This run uses the ASAP7 PDK with modified .lib files. The gates' delay, capacitance and power values were changed, so the results differ from those of the original ASAP7. The other PDK files (.lef, .gds, wire RC) are unchanged.

--- config.mk ---
export PLATFORM = asap7
export DESIGN_NAME = mem_arbiter
export DESIGN_NICKNAME = d
export VERILOG_FILES = /design/src/rtl/brisc_pkg.sv /design/src/rtl/mem_arbiter_rr.sv /design/src/rtl/mem_arbiter.sv
export SDC_FILE = /design/constraint.sdc
export NUM_CORES = 1
export LEC_CHECK = 0
export ABC_AREA = 1
export BUFFER_PORTS_ARGS = -buffer_cell BUFx2_ASAP7_75t_R
export CAP_MARGIN = 10
export CORE_AREA = 1 1 32.3 32.5
export CORNER = TC
export CTS_BUF_LIST = BUFx4_ASAP7_75t_R BUFx8_ASAP7_75t_R BUFx16f_ASAP7_75t_R
export DETAILED_ROUTE_END_ITERATION = 16
export DIE_AREA = 0 0 33.3 33.5
export PLACE_DENSITY_LB_ADDON = 0.2
export SLEW_MARGIN = 20
export SYNTH_ARGS = -nofsm -noshare
export SYNTH_HDL_FRONTEND = slang
export SYNTH_SLANG_ARGS = --single-unit
export TC_NLDM_LIB_FILES = /design/modified/asap7sc7p5t_AO_RVT_TT_nldm_211120.lib /design/modified/asap7sc7p5t_INVBUF_RVT_TT_nldm_220122.lib /design/modified/asap7sc7p5t_OA_RVT_TT_nldm_211120.lib /design/modified/asap7sc7p5t_SIMPLE_RVT_TT_nldm_211120.lib /design/modified/asap7sc7p5t_SEQ_RVT_TT_nldm_220123.lib
--- constraint.sdc ---
# times in ps, capacitances in fF
create_clock -name clk -period 403 [get_ports clk]
set_clock_uncertainty 10 [all_clocks]
set_input_delay 60.45 -clock clk [delete_from_list [all_inputs] [get_ports clk]]
set_output_delay 60.45 -clock clk [all_outputs]
set_load 0.5 [all_outputs]
--- src/rtl/brisc_pkg.sv ---
// Shared memory-interface types for the cache/memory subsystem.
package brisc_pkg;

   localparam int ADDRESS_WIDTH = 32;
   localparam int LINE_WIDTH    = 128;

   typedef struct packed {
      logic                     valid;
      logic                     rw;      // 1 = write-back, 0 = refill read
      logic [ADDRESS_WIDTH-1:0] addr;
      logic [LINE_WIDTH-1:0]    data;
   } mem_req_t;

   typedef struct packed {
      logic                     ready;
      logic [ADDRESS_WIDTH-1:0] addr;
      logic [LINE_WIDTH-1:0]    data;
   } mem_resp_t;

   typedef enum logic {
      OWNER_I = 1'b0,
      OWNER_D = 1'b1
   } arb_owner_t;

   function automatic arb_owner_t other_owner(input arb_owner_t owner);
      return (owner == OWNER_I) ? OWNER_D : OWNER_I;
   endfunction

endpackage

--- src/rtl/mem_arbiter_rr.sv ---
// Combinational round-robin pick between the I-cache and D-cache requests.
module mem_arbiter_rr
   import brisc_pkg::*;
(
   input  logic       ic_valid,
   input  logic       dc_valid,
   input  arb_owner_t rr_last,
   output logic       pick_valid,
   output arb_owner_t pick
);

   // On a tie the requester that did not own the port last time wins.
   always_comb begin
      pick_valid = ic_valid | dc_valid;
      pick       = OWNER_I;
      if (ic_valid && dc_valid) begin
         pick = other_owner(rr_last);
      end else if (dc_valid) begin
         pick = OWNER_D;
      end
   end

endmodule

--- src/rtl/mem_arbiter.sv ---
// Shares the single line-wide memory port between the I-cache and D-cache.
//
//   state | meaning
//   ------+-----------------------------------------------------------
//   IDLE  | no owner; pick the next owner from pending requests
//   OWN_I | I-cache owns the port (write-back and refill)
//   OWN_D | D-cache owns the port (write-back and refill)
//   DRAIN | owner released with a read outstanding; swallow its response
module mem_arbiter
   import brisc_pkg::*;
#(
   parameter int DRAIN_TIMEOUT = 255,
   parameter int CNT_WIDTH     = 8
) (
   input  logic      clk,
   input  logic      reset,
   input  mem_req_t  ic_mem_req,
   input  mem_req_t  dc_mem_req,
   input  mem_resp_t mem_resp,
   output mem_req_t  mem_req,
   output mem_resp_t ic_mem_resp,
   output mem_resp_t dc_mem_resp,
   output logic      ic_grant,
   output logic      dc_grant,
   output logic      drain_err
);

   typedef enum logic [1:0] {
      IDLE  = 2'd0,
      OWN_I = 2'd1,
      OWN_D = 2'd2,
      DRAIN = 2'd3
   } state_t;

   // Counter value seen during the last DRAIN cycle before giving up.
   localparam logic [CNT_WIDTH-1:0] DRAIN_LAST = CNT_WIDTH'(DRAIN_TIMEOUT - 1);

   state_t               state;
   logic                 pending;
   arb_owner_t           rr_last;
   logic [CNT_WIDTH-1:0] drain_cnt;
   logic                 pick_valid;
   arb_owner_t           pick;
   logic                 owned;
   logic                 drain_expire;

   mem_arbiter_rr u_rr (
      .ic_valid   (ic_mem_req.valid),
      .dc_valid   (dc_mem_req.valid),
      .rr_last    (rr_last),
      .pick_valid (pick_valid),
      .pick       (pick)
   );

   assign owned        = (state == OWN_I) || (state == OWN_D);
   assign drain_expire = (state == DRAIN) && !mem_resp.ready && (drain_cnt == DRAIN_LAST);

   // Forward the owner's request and return the response to the owner only.
   always_comb begin
      mem_req           = '0;
      ic_mem_resp       = mem_resp;
      dc_mem_resp       = mem_resp;
      ic_mem_resp.ready = 1'b0;
      dc_mem_resp.ready = 1'b0;
      case (state)
         OWN_I: begin
            mem_req           = ic_mem_req;
            ic_mem_resp.ready = mem_resp.ready;
         end
         OWN_D: begin
            mem_req           = dc_mem_req;
            dc_mem_resp.ready = mem_resp.ready;
         end
         default: ;
      endcase
   end

   // Ownership FSM with registered grants, outstanding-read tracking and drain timer.
   always_ff @(posedge clk) begin
      if (reset) begin
         state     <= IDLE;
         ic_grant  <= 1'b0;
         dc_grant  <= 1'b0;
         pending   <= 1'b0;
         rr_last   <= OWNER_I;
         drain_cnt <= '0;
         drain_err <= 1'b0;
      end else begin
         drain_err <= 1'b0;

         // A response always retires the outstanding read, even if a new
         // read is on the bus; the held request re-arms it next cycle.
         if (mem_resp.ready || drain_expire) begin
            pending <= 1'b0;
         end else if (owned && mem_req.valid && !mem_req.rw) begin
            pending <= 1'b1;
         end

         case (state)
            IDLE: begin
               if (pick_valid) begin
                  if (pick == OWNER_I) begin
                     state    <= OWN_I;
                     ic_grant <= 1'b1;
                  end else begin
                     state    <= OWN_D;
                     dc_grant <= 1'b1;
                  end
               end
            end
            OWN_I: begin
               if (!ic_mem_req.valid) begin
                  ic_grant <= 1'b0;
                  rr_last  <= OWNER_I;
                  state    <= (!pending || mem_resp.ready) ? IDLE : DRAIN;
               end
            end
            OWN_D: begin
               if (!dc_mem_req.valid) begin
                  dc_grant <= 1'b0;
                  rr_last  <= OWNER_D;
                  state    <= (!pending || mem_resp.ready) ? IDLE : DRAIN;
               end
            end
            DRAIN: begin
               if (mem_resp.ready) begin
                  state     <= IDLE;
                  drain_cnt <= '0;
               end else if (drain_expire) begin
                  state     <= IDLE;
                  drain_cnt <= '0;
                  drain_err <= 1'b1;
               end else begin
                  drain_cnt <= drain_cnt + 1'b1;
               end
            end
            default: state <= IDLE;
         endcase
      end
   end

endmodule

--- asap7_excerpts/config.mk ---
# Some lines of asap7/config.mk
# The design's config.mk overrides what is set with ?=.
export DONT_USE_CELLS          = *x1p*_ASAP7* *xp*_ASAP7*
export DONT_USE_CELLS          += SDF* ICG*
export PLACE_DENSITY ?= 0.60
export MIN_ROUTING_LAYER       ?= M2
export MIN_CLK_ROUTING_LAYER   ?= M4
export MAX_ROUTING_LAYER       ?= M7
--- asap7_excerpts/tech.lef ---
# Some lines of asap7/lef/asap7_tech_1x_201209.lef
LAYER M2
  TYPE ROUTING ;
  DIRECTION HORIZONTAL ;
  WIDTH 0.018 ;
  PITCH 0.045 0.036 ;
END M2
LAYER M3
  TYPE ROUTING ;
  DIRECTION VERTICAL ;
  PITCH 0.036 ;
  WIDTH 0.018 ;
END M3
LAYER M4
  TYPE ROUTING ;
  DIRECTION HORIZONTAL ;
  PITCH 0.048 ;
  WIDTH 0.024 ;
END M4
LAYER M5
  TYPE ROUTING ;
  DIRECTION VERTICAL ;
  PITCH 0.048 ;
  WIDTH 0.024 ;
END M5
LAYER M6
  TYPE ROUTING ;
  DIRECTION HORIZONTAL ;
  PITCH 0.064 ;
  WIDTH 0.032 ;
END M6
LAYER M7
  TYPE ROUTING ;
  DIRECTION VERTICAL ;
  PITCH 0.064 ;
  WIDTH 0.032 ;
  TYPE ROUTING ;
  DIRECTION VERTICAL ;
END M7
# Some lines of asap7/lef/asap7sc7p5t_28_R_1x_220121a.lef
SITE asap7sc7p5t
  CLASS CORE ;
  SIZE 0.054 BY 0.270 ;
END asap7sc7p5t
--- asap7_excerpts/setRC.tcl ---
# Some lines of asap7/setRC.tcl
# kohm/um and fF/um, for estimates until the routed wires are extracted.
set_layer_rc -layer M2 -resistance 4.62311E-02 -capacitance 1.84542E-01
set_layer_rc -layer M3 -resistance 3.63251E-02 -capacitance 1.53955E-01
set_layer_rc -layer M4 -resistance 2.03083E-02 -capacitance 1.89434E-01
set_layer_rc -layer M5 -resistance 1.93005E-02 -capacitance 1.71593E-01
set_layer_rc -layer M6 -resistance 1.18619E-02 -capacitance 1.76146E-01
set_layer_rc -layer M7 -resistance 1.25311E-02 -capacitance 1.47030E-01
set_wire_rc -signal -resistance 3.23151E-02 -capacitance 1.73323E-01
set_wire_rc -clock -resistance 5.13971E-02 -capacitance 1.44549E-01
--- asap7_excerpts/modified/cells.lib ---
/* modified .lib (not the original values) */
/* Excerpt of the modified library that the flow read. Cells: for some kinds of gate, the type with
   the most instances after synthesis (run 1). It also covers part of the worst setup path after
   layout (run 1). Some of that path's arcs have their delay table, with only the index points near
   the path's slews and loads. Of an arc's conditions, only those that set its delay on the path are
   kept. The other tables are samples, cut to their first index points. Units and nominal
   conditions, the same in each file, are given once. Other cells, attributes and tables are
   omitted. */
/* /design/modified/asap7sc7p5t_AO_RVT_TT_nldm_211120.lib (modified) */
library (asap7sc7p5t_AO_RVT_TT_nldm_211120) {
  delay_model : table_lookup;
  capacitive_load_unit (1,ff);
  leakage_power_unit : "1pW";
  time_unit : "1ps";
  voltage_unit : "1V";
  input_threshold_pct_fall : 50;
  input_threshold_pct_rise : 50;
  nom_voltage : 0.7;
  output_threshold_pct_fall : 50;
  output_threshold_pct_rise : 50;
  slew_lower_threshold_pct_fall : 10;
  slew_lower_threshold_pct_rise : 10;
  slew_upper_threshold_pct_fall : 90;
  slew_upper_threshold_pct_rise : 90;
  lu_table_template (delay_template_7x7_x1) {
    variable_1 : input_net_transition;
    variable_2 : total_output_net_capacitance;
  }
  power_lut_template (power_template_7x7_x1) {
    variable_1 : input_transition_time;
    variable_2 : total_output_net_capacitance;
  }
  cell (AO22x1_ASAP7_75t_R) {
    area : 0.13122;
    leakage_power () {
      value : 44.9667;
    }
    pin (Y) {
      direction : output;
      function : "(A1 * A2) + (B1 * B2)";
      timing () {
        related_pin : "A1";
        timing_sense : positive_unate;
        timing_type : combinational;
        when : "(A2 * !B1 * B2)";
        cell_fall (delay_template_7x7_x1) {
          index_1 ("40, 80, 160");
          index_2 ("0.72, 1.44, 2.88, 5.76");
          values ( \
            "40.7116, 44.6415, 51.3634, 63.2268", \
            "49.6977, 53.8595, 60.7262, 72.7449", \
            "62.3161, 66.8159, 74.0526, 86.4153" \
          );
        }
      }
      internal_power () {
        related_pin : "B2";
        when : "(!A1 * !A2 * B1)";
        rise_power (power_template_7x7_x1) {
          index_1 ("5, 10");
          index_2 ("0.72, 1.44, 2.88");
          values ( \
            "0.118274, 0.123121, 0.127708", \
            "0.115049, 0.119401, 0.124091" \
          );
        }
      }
    }
    pin (A1) {
      direction : input;
      capacitance : 0.238903;
      rise_capacitance : 0.238903;
      fall_capacitance : 0.238551;
    }
    pin (A2) {
      direction : input;
      capacitance : 0.261489;
      rise_capacitance : 0.258726;
      fall_capacitance : 0.261489;
    }
    pin (B1) {
      direction : input;
      capacitance : 0.254036;
      rise_capacitance : 0.254036;
      fall_capacitance : 0.250617;
    }
    pin (B2) {
      direction : input;
      capacitance : 0.271003;
      rise_capacitance : 0.271003;
      fall_capacitance : 0.270873;
    }
  }
}
/* /design/modified/asap7sc7p5t_INVBUF_RVT_TT_nldm_220122.lib (modified) */
library (asap7sc7p5t_INVBUF_RVT_TT_nldm_211120) {
  lu_table_template (delay_template_7x7_x1) {
    variable_1 : input_net_transition;
    variable_2 : total_output_net_capacitance;
  }
  power_lut_template (power_template_7x7_x1) {
    variable_1 : input_transition_time;
    variable_2 : total_output_net_capacitance;
  }
  cell (BUFx2_ASAP7_75t_R) {
    area : 0.0729;
    leakage_power () {
      value : 84.5841;
    }
    pin (Y) {
      direction : output;
      function : "A";
      timing () {
        related_pin : "A";
        timing_sense : positive_unate;
        timing_type : combinational;
        cell_fall (delay_template_7x7_x1) {
          index_1 ("20, 40");
          index_2 ("1.44, 2.88");
          values ( \
            "26.4561, 29.7692", \
            "33.6011, 37.098" \
          );
        }
      }
      internal_power () {
        related_pin : "A";
        rise_power (power_template_7x7_x1) {
          index_1 ("5, 10");
          index_2 ("1.44, 2.88, 5.76");
          values ( \
            "0.177269, 0.185746, 0.193401", \
            "0.173551, 0.181324, 0.189993" \
          );
        }
      }
    }
    pin (A) {
      direction : input;
      capacitance : 0.341939;
      rise_capacitance : 0.341939;
      fall_capacitance : 0.341907;
    }
  }
  cell (BUFx6f_ASAP7_75t_R) {
    area : 0.1458;
    pin (Y) {
      direction : output;
      function : "A";
      timing () {
        related_pin : "A";
        timing_sense : positive_unate;
        timing_type : combinational;
        cell_fall (delay_template_7x7_x1) {
          index_1 ("40, 80, 160");
          index_2 ("23.04, 46.08");
          values ( \
            "44.6903, 58.8857", \
            "54.5124, 68.8021", \
            "68.0947, 82.4678" \
          );
        }
      }
    }
    pin (A) {
      direction : input;
      capacitance : 0.769837;
      rise_capacitance : 0.769082;
      fall_capacitance : 0.769837;
    }
  }
  cell (INVx1_ASAP7_75t_R) {
    area : 0.04374;
    leakage_power () {
      value : 29.1605;
    }
    pin (Y) {
      direction : output;
      function : "!A";
    }
    pin (A) {
      direction : input;
      capacitance : 0.446348;
      rise_capacitance : 0.446348;
      fall_capacitance : 0.446146;
    }
  }
  cell (INVx5_ASAP7_75t_R) {
    area : 0.10206;
    pin (Y) {
      direction : output;
      function : "!A";
      timing () {
        related_pin : "A";
        timing_sense : negative_unate;
        timing_type : combinational;
        cell_rise (delay_template_7x7_x1) {
          index_1 ("20, 40, 80, 160");
          index_2 ("2.88, 5.76");
          values ( \
            "8.21284, 10.7694", \
            "10.9515, 14.5475", \
            "14.7149, 19.7442", \
            "19.8444, 26.7123" \
          );
        }
      }
    }
    pin (A) {
      direction : input;
      capacitance : 2.09339;
      rise_capacitance : 2.093;
      fall_capacitance : 2.09339;
    }
  }
}
/* /design/modified/asap7sc7p5t_OA_RVT_TT_nldm_211120.lib (modified) */
library (asap7sc7p5t_OA_RVT_TT_nldm_211120) {
  lu_table_template (delay_template_7x7_x1) {
    variable_1 : input_net_transition;
    variable_2 : total_output_net_capacitance;
  }
  cell (OAI21x1_ASAP7_75t_R) {
    area : 0.11664;
    leakage_power () {
      value : 50.4306;
    }
    pin (Y) {
      direction : output;
      function : "(!A1 * !A2) + (!B)";
      timing () {
        related_pin : "A1";
        timing_sense : negative_unate;
        timing_type : combinational;
        cell_rise (delay_template_7x7_x1) {
          index_1 ("5, 10");
          index_2 ("0.72, 1.44");
          values ( \
            "10.6415, 13.5768", \
            "12.2041, 15.1688" \
          );
        }
      }
    }
    pin (A1) {
      direction : input;
      capacitance : 0.756432;
      rise_capacitance : 0.756432;
      fall_capacitance : 0.745994;
    }
    pin (A2) {
      direction : input;
      capacitance : 0.647698;
      rise_capacitance : 0.647698;
      fall_capacitance : 0.647647;
    }
    pin (B) {
      direction : input;
      capacitance : 0.850469;
      rise_capacitance : 0.849014;
      fall_capacitance : 0.850469;
    }
  }
}
/* /design/modified/asap7sc7p5t_SIMPLE_RVT_TT_nldm_211120.lib (modified) */
library (asap7sc7p5t_SIMPLE_RVT_TT_nldm_211120) {
  lu_table_template (delay_template_7x7_x1) {
    variable_1 : input_net_transition;
    variable_2 : total_output_net_capacitance;
  }
  cell (AND2x2_ASAP7_75t_R) {
    area : 0.08748;
    leakage_power () {
      value : 58.4165;
    }
    pin (Y) {
      direction : output;
      function : "(A * B)";
      timing () {
        related_pin : "A";
        timing_sense : positive_unate;
        timing_type : combinational;
        cell_rise (delay_template_7x7_x1) {
          index_1 ("5, 10");
          index_2 ("1.44, 2.88, 5.76");
          values ( \
            "17.4632, 20.6834, 26.2782", \
            "18.5518, 21.7623, 27.3786" \
          );
        }
      }
    }
    pin (A) {
      direction : input;
      capacitance : 0.362494;
      rise_capacitance : 0.362494;
      fall_capacitance : 0.352577;
    }
    pin (B) {
      direction : input;
      capacitance : 0.394741;
      rise_capacitance : 0.394519;
      fall_capacitance : 0.394741;
    }
  }
  cell (NAND2x1_ASAP7_75t_R) {
    area : 0.08748;
    leakage_power () {
      value : 55.6537;
    }
    pin (Y) {
      direction : output;
      function : "(!A) + (!B)";
      timing () {
        related_pin : "A";
        timing_sense : negative_unate;
        timing_type : combinational;
        cell_rise (delay_template_7x7_x1) {
          index_1 ("5, 10, 20");
          index_2 ("0.72, 1.44");
          values ( \
            "7.67905, 9.87256", \
            "8.94845, 11.214", \
            "11.6555, 13.8783" \
          );
        }
      }
    }
    pin (A) {
      direction : input;
      capacitance : 0.673324;
      rise_capacitance : 0.673324;
      fall_capacitance : 0.6487;
    }
    pin (B) {
      direction : input;
      capacitance : 0.673425;
      rise_capacitance : 0.672413;
      fall_capacitance : 0.673425;
    }
  }
  cell (NOR2x1_ASAP7_75t_R) {
    area : 0.08748;
    leakage_power () {
      value : 50.8789;
    }
    pin (Y) {
      direction : output;
      function : "(!A * !B)";
    }
    pin (A) {
      direction : input;
      capacitance : 0.901224;
      rise_capacitance : 0.867369;
      fall_capacitance : 0.901224;
    }
    pin (B) {
      direction : input;
      capacitance : 0.915462;
      rise_capacitance : 0.915462;
      fall_capacitance : 0.913239;
    }
  }
  cell (NOR2x2_ASAP7_75t_R) {
    area : 0.1458;
    pin (Y) {
      direction : output;
      function : "(!A * !B)";
      timing () {
        related_pin : "B";
        timing_sense : negative_unate;
        timing_type : combinational;
        cell_fall (delay_template_7x7_x1) {
          index_1 ("5, 10, 20");
          index_2 ("11.52, 23.04");
          values ( \
            "17.4612, 30.9789", \
            "18.7065, 32.2392", \
            "21.1954, 34.7079" \
          );
        }
      }
    }
    pin (A) {
      direction : input;
      capacitance : 1.73771;
      rise_capacitance : 1.67638;
      fall_capacitance : 1.73771;
    }
    pin (B) {
      direction : input;
      capacitance : 1.84575;
      rise_capacitance : 1.84575;
      fall_capacitance : 1.83917;
    }
  }
  cell (OR2x2_ASAP7_75t_R) {
    area : 0.08748;
    leakage_power () {
      value : 112.639;
    }
    pin (Y) {
      direction : output;
      function : "(A) + (B)";
      timing () {
        related_pin : "A";
        timing_sense : positive_unate;
        timing_type : combinational;
        cell_rise (delay_template_7x7_x1) {
          index_1 ("5, 10");
          index_2 ("1.44, 2.88");
          values ( \
            "18.5032, 21.8771", \
            "20.2675, 23.6573" \
          );
        }
      }
    }
    pin (A) {
      direction : input;
      capacitance : 0.435777;
      rise_capacitance : 0.426094;
      fall_capacitance : 0.435777;
    }
    pin (B) {
      direction : input;
      capacitance : 0.447857;
      rise_capacitance : 0.447857;
      fall_capacitance : 0.446821;
    }
  }
  cell (XOR2x2_ASAP7_75t_R) {
    area : 0.16038;
    leakage_power () {
      value : 122.04;
    }
    pin (Y) {
      direction : output;
      function : "(A * !B) + (!A * B)";
      timing () {
        related_pin : "A";
        timing_sense : positive_unate;
        timing_type : combinational;
        when : "!B";
        cell_rise (delay_template_7x7_x1) {
          index_1 ("5, 10, 20");
          index_2 ("1.44, 2.88");
          values ( \
            "26.6529, 31.1731", \
            "28.0487, 32.5658", \
            "30.6367, 35.1327" \
          );
        }
      }
    }
    pin (A) {
      direction : input;
      capacitance : 0.589336;
      rise_capacitance : 0.537054;
      fall_capacitance : 0.589336;
    }
    pin (B) {
      direction : input;
      capacitance : 0.6221;
      rise_capacitance : 0.6221;
      fall_capacitance : 0.617176;
    }
  }
}
/* /design/modified/asap7sc7p5t_SEQ_RVT_TT_nldm_220123.lib (modified) */
library (asap7sc7p5t_SEQ_RVT_TT_nldm_220123) {
  lu_table_template (delay_template_7x7) {
    variable_1 : input_net_transition;
    variable_2 : total_output_net_capacitance;
  }
  power_lut_template (passive_power_template_7x1) {
    variable_1 : input_transition_time;
  }
  cell (DFFHQNx1_ASAP7_75t_R) {
    area : 0.2916;
    leakage_power () {
      value : 110.274;
    }
    pin (QN) {
      direction : output;
      function : "IQN";
      timing () {
        related_pin : "CLK";
        timing_sense : non_unate;
        timing_type : rising_edge;
        cell_fall (delay_template_7x7) {
          index_1 ("10, 20");
          index_2 ("2.88, 5.76, 11.52");
          values ( \
            "42.4782, 51.1769, 65.6154", \
            "44.768, 53.4689, 67.9125" \
          );
        }
      }
    }
    pin (CLK) {
      direction : input;
      capacitance : 0.455747;
      rise_capacitance : 0.455488;
      fall_capacitance : 0.455747;
      internal_power () {
        when : "(!D * !QN)";
        fall_power (passive_power_template_7x1) {
          index_1 ("5, 10");
          values ( \
            "0.591052, 0.587517" \
          );
        }
      }
    }
    pin (D) {
      direction : input;
      capacitance : 0.536469;
      rise_capacitance : 0.536469;
      fall_capacitance : 0.533478;
    }
    ff (IQN,IQNN) {
      clocked_on : "CLK";
      next_state : "!D";
    }
  }
}
The following results are with the modified .lib, not the original.
[The excerpt's cells in the synthesized netlist (run 1)]
Cells by type
  BUFx2: count 412, total area 30.035 um2
  AO22x1: count 114, total area 14.959 um2
  BUFx6f: count 90, total area 13.122 um2
  NAND2x1: count 35, total area 3.062 um2
  NOR2x1: count 23, total area 2.012 um2
  INVx1: count 21, total area 0.919 um2
  DFFHQNx1: count 15, total area 4.374 um2
  OAI21x1: count 6, total area 0.700 um2
  NOR2x2: count 3, total area 0.437 um2
  AND2x2: count 3, total area 0.262 um2
  XOR2x2: count 2, total area 0.321 um2
  INVx5: count 1, total area 0.102 um2
  OR2x2: count 1, total area 0.087 um2
  other types (14): count 91, total area 11.591 um2
  total: count 817, total area 81.983 um2

[Cell delays on the worst setup path of the routed design (run 1)]
Extracted parasitics: loads include the wires, and delays are computed at the effective capacitance, not at the whole load.
Launch
  path kind: register to output
  clock arrival at the launching flip-flop: 47.8 ps
Arcs
  DFFHQNx1: pins CLK -> QN, edges rise -> fall, wire delay to the input 0.0 ps, input transition 14.8 ps, fanout 6, load 6.93 fF, cell delay 55.0 ps, arrival at the output 102.8 ps
  INVx5: pins A -> Y, edges fall -> rise, wire delay to the input 0.5 ps, input transition 44.0 ps, fanout 3, load 4.35 fF, cell delay 13.0 ps, arrival at the output 116.3 ps
  NOR2x2: pins B -> Y, edges rise -> fall, wire delay to the input 0.5 ps, input transition 15.8 ps, fanout 49, load 22.92 fF, cell delay 28.9 ps, arrival at the output 145.8 ps
  BUFx6f: pins A -> Y, edges fall -> fall, wire delay to the input 2.7 ps, input transition 69.2 ps, fanout 61, load 27.10 fF, cell delay 42.0 ps, arrival at the output 190.5 ps
  AO22x1: pins A1 -> Y, edges fall -> fall, wire delay to the input 21.9 ps, input transition 82.0 ps, fanout 1, load 2.00 fF, cell delay 56.7 ps, arrival at the output 269.0 ps
  BUFx2: pins A -> Y, edges fall -> fall, wire delay to the input 0.6 ps, input transition 25.6 ps, fanout 1, load 1.85 fF, cell delay 29.3 ps, arrival at the output 299.0 ps
End of the path
  data arrival time: 299.3 ps
  required time: 332.5 ps
  slack: 33.2 ps

The following results are with the modified .lib, not the original.
==> reports/metrics.cfg, run 1 <==
[sta]
finalHoldViolations = 0
drv_slew = 0
max_clock_freq_mhz = 2700
rsz0062_at_grt = false
max-slew-margin-rel_pct = 67.6
finalSetupViolCount = 0
max_slew.worst_pin.slew_ps = 104
min_period_ps = 370
period_share_pct = 91.8
fin_setup_tns_ps = 0
timing.final.ws_setup_ps = 33.2
holdWs_ps = 27.8

[routing]
route.detailed.drc = 0
num_vias = 6486
dr.pass1.iters = 4
wl_um = 3980
drt_iter0_markers = 69
wl_per_cell_um = 3.65
via_per_inst = 5.94
ant_nets = 0

[clocking]
numCtsBuffers = 3
cts_root_buf = BUFx8
clock_sinks = 15
cts_setup_buffers = 0
hold_buffers = 0
cts_tree = done
clk_pin_slew_ps = 15
clk_latency_ps = 48
htreeDepth = 1
clk_path_buf_depth = 2
post_cts_resized = 0

[power_and_ir_drop]
p_leak_nw = 38.4
powerDensity_mw_per_mm2 = 4610
ir_worst_vdd_v = 0.000925

[floorplanning]
die_w_um = 33.3
core_um2 = 979
io_pins = 974
rows = 116
fp.dieH_um = 33.5
die_area_mm2 = 0.00112
floorplan.initialDensity_pct = 8.37

[grt]
grt_pass1_vias = 6402
grt_overflow = 0
grt_first_pass_wirelength_um = 5000
grt_start_max_net_pins = 62
grtUsageTotal_pct = 3.89

[cells_and_area]
n_antenna_cell = 0
fillers = 3763
multiInputGateArea_um2 = 31.5
regArea_um2 = 4.37
nNetsFinal = 1289
synthToLayoutAreaGrowth_pct = 1.28
drive_gt1_share_pct = 70.7

[setup_path]
slowest_delay_ps = 57
worstPathMaxFanout = 61
critical_path_required_ps = 333
cp_top_family = buffers and inverters
crit_chain = INVx5, NOR2x2, BUFx6f, AO22x1, BUFx2
criticalPathCategory = register to primary output
critical_path_buf_inv_count = 3
arrival_ps = 299
startpoint_type = register
end_kind = primary output
critical-path-slowest-cell = AO22x1

[logic_synthesis]
ys_seq_elements = 15
yosysUniqueCellTypes = 27
synthCells = 817
synth-seq-area-share_pct = 5.34
syn-cell-area_um2 = 82.0
yosysWarningCount = 1
syn-num-nets = 1304
avgSynthCellArea_um2 = 0.100

[status]
status = complete, no violations

[worst_hold_path]
holdCritPathClass = input pin to register

[job]
maxCapViolCount = 0

[place]
dpl_worst_slack_ps = 91.3
hpwl_um = 3550
gp_congestion = 0.560
portBuffers = 493

## registers in the layout, indices dropped and copies added, names as in the netlist
name       flops
drain_err      1
state          2
ic_grant       1
pending        1
rr_last        1
drain_cnt      8
dc_grant       1
## through the flow
stage                     power [mW]  instance area (um^2)  std cells  util, %
after floorplan                0.378                  82.0        817        -
after global placement         0.355                  82.5       1088     8.42
after detailed placement       0.352                  82.5       1088     8.42
after CTS                      0.394                  83.0       1092     8.48
after global routing           0.408                  83.0       1092     8.48
final                          0.383                  83.0       1092     8.48
## power by group
| part | switching [mW] | internal (mW) | total, mW | leakage (nW) |
|---|---|---|---|---|
| sequential | 0.00350 | 0.0502 | 0.0537 | 1.59 |
| clock | 0.0153 | 0.0261 | 0.0414 | 0.459 |
| combinational | 0.107 | 0.181 | 0.287 | 36.4 |
| total | 0.125 | 0.257 | 0.383 | 38.4 |
## metal layers
layer  track usage [%]  vias up  routed length, um
M3                5.64      689               1250
M6                1.76       10                163
M4                5.33      458               1090
M7                   0        -                  1
M2                5.76     2842               1010
M1                   -     2224                  -
M5                2.02      263                476
## worst paths after layout
path | to | cells past startpoint | from | slack, ps
min | drain_err$_SDFF_PP0_ | 2 | reset | 28
min reg2reg | ic_grant$_SDFFE_PP0P_ | 1 | ic_grant$_SDFFE_PP0P_ | 32
max | mem_req[4] | 5 | state[0]$_SDFFE_PP0P_ | 33
max reg2reg | state[0]$_SDFFE_PP0P_ | 8 | state[0]$_SDFFE_PP0P_ | 209
## synthesized netlist by cell type
| cell | number | area [um^2] |
|---|---|---|
| NOR2x1 | 23 | 2.01 |
| INVx4 | 1 | 0.0875 |
| AO22x2 | 46 | 6.71 |
| OR3x1 | 1 | 0.0875 |
| BUFx12f | 1 | 0.262 |
| AOI21x1 | 10 | 1.17 |
| INVx5 | 1 | 0.102 |
| BUFx2 | 412 | 30.0 |
| BUFx6f | 90 | 13.1 |
| OAI21x1 | 6 | 0.700 |
| OA21x2 | 3 | 0.306 |
| DFFHQNx1 | 15 | 4.37 |
| NOR2x2 | 3 | 0.437 |
| AO21x1 | 2 | 0.175 |
| INVx1 | 21 | 0.919 |
| NAND2x2 | 2 | 0.292 |
| XOR2x2 | 2 | 0.321 |
| INVx3 | 2 | 0.146 |
| NOR3x1 | 1 | 0.160 |
| NAND2x1 | 35 | 3.06 |
| AO22x1 | 114 | 15.0 |
| AND3x1 | 2 | 0.175 |
| OR2x2 | 1 | 0.0875 |
| AND2x2 | 3 | 0.262 |
| OAI22x1 | 1 | 0.146 |
| BUFx3 | 16 | 1.40 |
| NAND3x1 | 3 | 0.481 |
## layout by cell type, fill, tap and decap left out, drive strengths merged
| cell type | netlist | final |
|---|---|---|
| NOR3 | 1 | 1 |
| AOI21 | 10 | 10 |
| NOR2 | 26 | 26 |
| OAI22 | 1 | 1 |
| AO22 | 160 | 160 |
| AND2 | 3 | 3 |
| NAND2 | 37 | 37 |
| OA21 | 3 | 3 |
| OR2 | 1 | 1 |
| AO21 | 2 | 2 |
| OAI21 | 6 | 6 |
| NAND3 | 3 | 3 |
| DFFHQN | 15 | 15 |
| INV | 25 | 26 |
| OR3 | 1 | 1 |
| BUF | 519 | 502 |
| XOR2 | 2 | 2 |
| AND3 | 2 | 2 |
## cell type report
class / count / area share [%]
timing repair buffer: 499 / 44.3
multi-input combinational: 258 / 38.0
tap: 291 / 10.2
sequential: 15 / 5.27
clock buffer: 3 / 0.632
inverter: 25 / 1.51
clock inverter: 1 / 0.0527
## logic make-up after synthesis
| logic type | count (synthesis) | share of synthesized area (%) |
|---|---|---|
| compound gates | 182 | 29.5 |
| xor+xnor | 2 | 0.391 |
| buf+inv | 544 | 56.2 |
| flops | 15 | 5.34 |
| simple gates | 74 | 8.61 |
No activity file was read; power rests on OpenSTA's default activity.
==> run 2, diff against run 1 <==
==> constraint.sdc (replaced) <==
# times in ps, capacitances in fF
create_clock -name clk -period 360 [get_ports clk]
set_clock_uncertainty 10 [all_clocks]
set_input_delay 54 -clock clk [delete_from_list [all_inputs] [get_ports clk]]
set_output_delay 54 -clock clk [all_outputs]
set_load 0.5 [all_outputs]
The following results are with the modified .lib, not the original.
==> reports/metrics.cfg, run 2 (synthesis gave the netlist of run 1 again) <==
[routing]
route.m4.wl_um = 1010  ; -7.5%
num_vias = 6484  ; -0.031%
wl_per_cell_um = 3.65  ; about the same
wl_um = 3990  ; +0.25%
ant_nets = 0  ; unchanged
m3_length_um = 1370  ; +9.3%
via_per_inst = 5.92  ; -0.30%
drt_iter0_markers = 62  ; -10%
drt-m2-wl_um = 1040  ; +3.2%
route.detailed.drc = 0  ; unchanged
dr.pass1.iters = 4  ; unchanged

[place]
place_area_um2 = 82.8  ; +0.35%
portBuffers = 493  ; unchanged
hpwl_um = 3560  ; +0.32%
gp_congestion = 0.579  ; +3.5%

[status]
status = complete, no violations

[power_and_ir_drop]
power_frac_seq_pct = 13.9  ; about the same
power.switching_mw = 0.139  ; +11%
swShare_pct = 32.3  ; -0.46 points
powerDensity_mw_per_mm2 = 5160  ; +12%
internal_power_mw = 0.292  ; +14%
p_comb_share_pct = 75.4  ; +0.3 points
p_clk_share_pct = 10.7  ; about the same
p_leak_nw = 39.1  ; +1.8%
ir_worst_vdd_v = 0.00109  ; +18%

[sta]
finalHoldViolations = 0  ; unchanged
drv_slew = 0  ; unchanged
max_slew.worst_pin.slew_ps = 118  ; +14.9 ps
finalSetupViolCount = 0  ; unchanged
holdWs_ps = 22.4  ; -5.35 ps
fin_setup_tns_ps = 0  ; unchanged
max-slew-margin-rel_pct = 63.0  ; -4.6 points
max_clock_freq_mhz = 2860
period_share_pct = 97.3
min_period_ps = 350
rsz0062_at_grt = false

[clocking]
clk_latency_ps = 49  ; about the same
clk_pin_slew_ps = 15  ; about the same
clk_path_buf_depth = 2  ; unchanged
cts_root_buf = BUFx8
hold_buffers = 0  ; unchanged
cts_tree = done
clock_sinks = 15  ; unchanged
numCtsBuffers = 3  ; unchanged
post_cts_resized = 0  ; unchanged
htreeDepth = 1  ; unchanged
cts_setup_buffers = 0  ; unchanged

[grt]
grtUsageTotal_pct = 3.87  ; -0.020 points
grt_pass1_vias = 6327  ; -1.2%
grt_start_max_net_pins = 76  ; +23%
grt_overflow = 0  ; unchanged
grt_first_pass_wirelength_um = 4940  ; -1.0%

[floorplanning]
core_um2 = 979  ; unchanged
floorplan.initialDensity_pct = 8.37  ; unchanged
die_w_um = 33.3  ; unchanged
io_pins = 974  ; unchanged
die_area_mm2 = 0.00112  ; unchanged
rows = 116  ; unchanged
fp.dieH_um = 33.5  ; unchanged

[cells_and_area]
final_cell_mix = BUFx2, AO22x1, AO22x2, NAND2x1, NOR2x1
regArea_um2 = 4.37  ; unchanged
n_antenna_cell = 0  ; unchanged
multiInputGateArea_um2 = 31.5  ; unchanged
synthToLayoutAreaGrowth_pct = 1.90
largest_reg_flops = 8  ; unchanged
drive_gt1_share_pct = 70.8  ; +0.11 points
fillers = 3724  ; -1.0%
nNetsFinal = 1292  ; +0.23%
reg_top3 = drain_cnt: 8 flops, state: 2 flops
stdcell_area_um2 = 83.5  ; +0.61%
layout_commonest_cell = BUFx2
regMostFlops = drain_cnt

[job]
maxCapViolCount = 0  ; unchanged

[setup_path]
worstPathMaxFanout = 75  ; +23%
crit_chain = INVx3, NOR2x2, BUFx6f, AO22x2, BUFx2
startpoint_type = register
arrival_ps = 286  ; -13 ps
end_kind = primary output
slowest_delay_ps = 59  ; +3 ps
criticalPathCategory = register to primary output
critical-path-slowest-cell = AO22x2
critical_path_required_ps = 296  ; -37 ps

[worst_hold_path]
holdCritPathClass = input pin to register

## run 2: cell types whose count changed in the layout (fill, tap and decap cells not counted), sizes merged
cell,delta
BUF,+3
## run 2: worst max-delay path, delay by kind of cell, from the launching register on
kind | cells | cell delay [ps]
buffers and inverters | 3 | 75
AO/OA/AOI/OAI | 1 | 59
flip-flops | 1 | 51
AND/OR/NAND/NOR | 1 | 15
## run 2: path summary, 6_finish.rpt
path | cells past startpoint | start | slack, ps | end
hold / removal | 2 | reset | 22 | drain_err$_SDFF_PP0_
setup reg to reg | 9 | state[1]$_SDFFE_PP0P_ | 162 | state[1]$_SDFFE_PP0P_
hold reg to reg | 1 | ic_grant$_SDFFE_PP0P_ | 29 | ic_grant$_SDFFE_PP0P_
setup / recovery | 5 | state[1]$_SDFFE_PP0P_ | 10 | mem_req[98]
## run 2: power groups by stage
stage	clock, mW	combinational (mW)	sequential, mW
after floorplan	0	0.363	0.0598
after global placement	0	0.335	0.0616
after detailed placement	0	0.332	0.0616
after CTS	0.0471	0.333	0.0599
after global routing	0.0495	0.350	0.0601
final	0.0462	0.325	0.0599
## run 2: layout make-up
class                           instances  share of cell area, %
Timing Repair Buffer                  502                   44.7
Multi-Input combinational cell        258                   37.7
Tap cell                              291                   10.2
Sequential cell                        15                   5.24
Inverter                               25                   1.50
Clock buffer                            3                  0.628
Clock inverter                          1                 0.0524
## run 2: layer usage
metal | up-vias | GRT usage [%] | share of wire [%]
M1 | 2230 | - | -
M2 | 2829 | 5.79 | 26
M3 | 683 | 6.12 | 34
M4 | 466 | 4.90 | 25
M5 | 264 | 1.67 | 10
M6 | 12 | 1.76 | 4.1
M7 | - | 0 | 0.025
## run 2: metrics by stage
step / power [mW] / util, % / instances / setup slack, ps
after floorplan: 0.423 / - / 817 / 125
after global placement: 0.397 / 8.45 / 1090 / 72.2
after detailed placement: 0.393 / 8.45 / 1090 / 69.6
after CTS: 0.440 / 8.51 / 1094 / 16.0
after global routing: 0.460 / 8.53 / 1095 / 0.0898
final: 0.431 / 8.53 / 1095 / 9.82
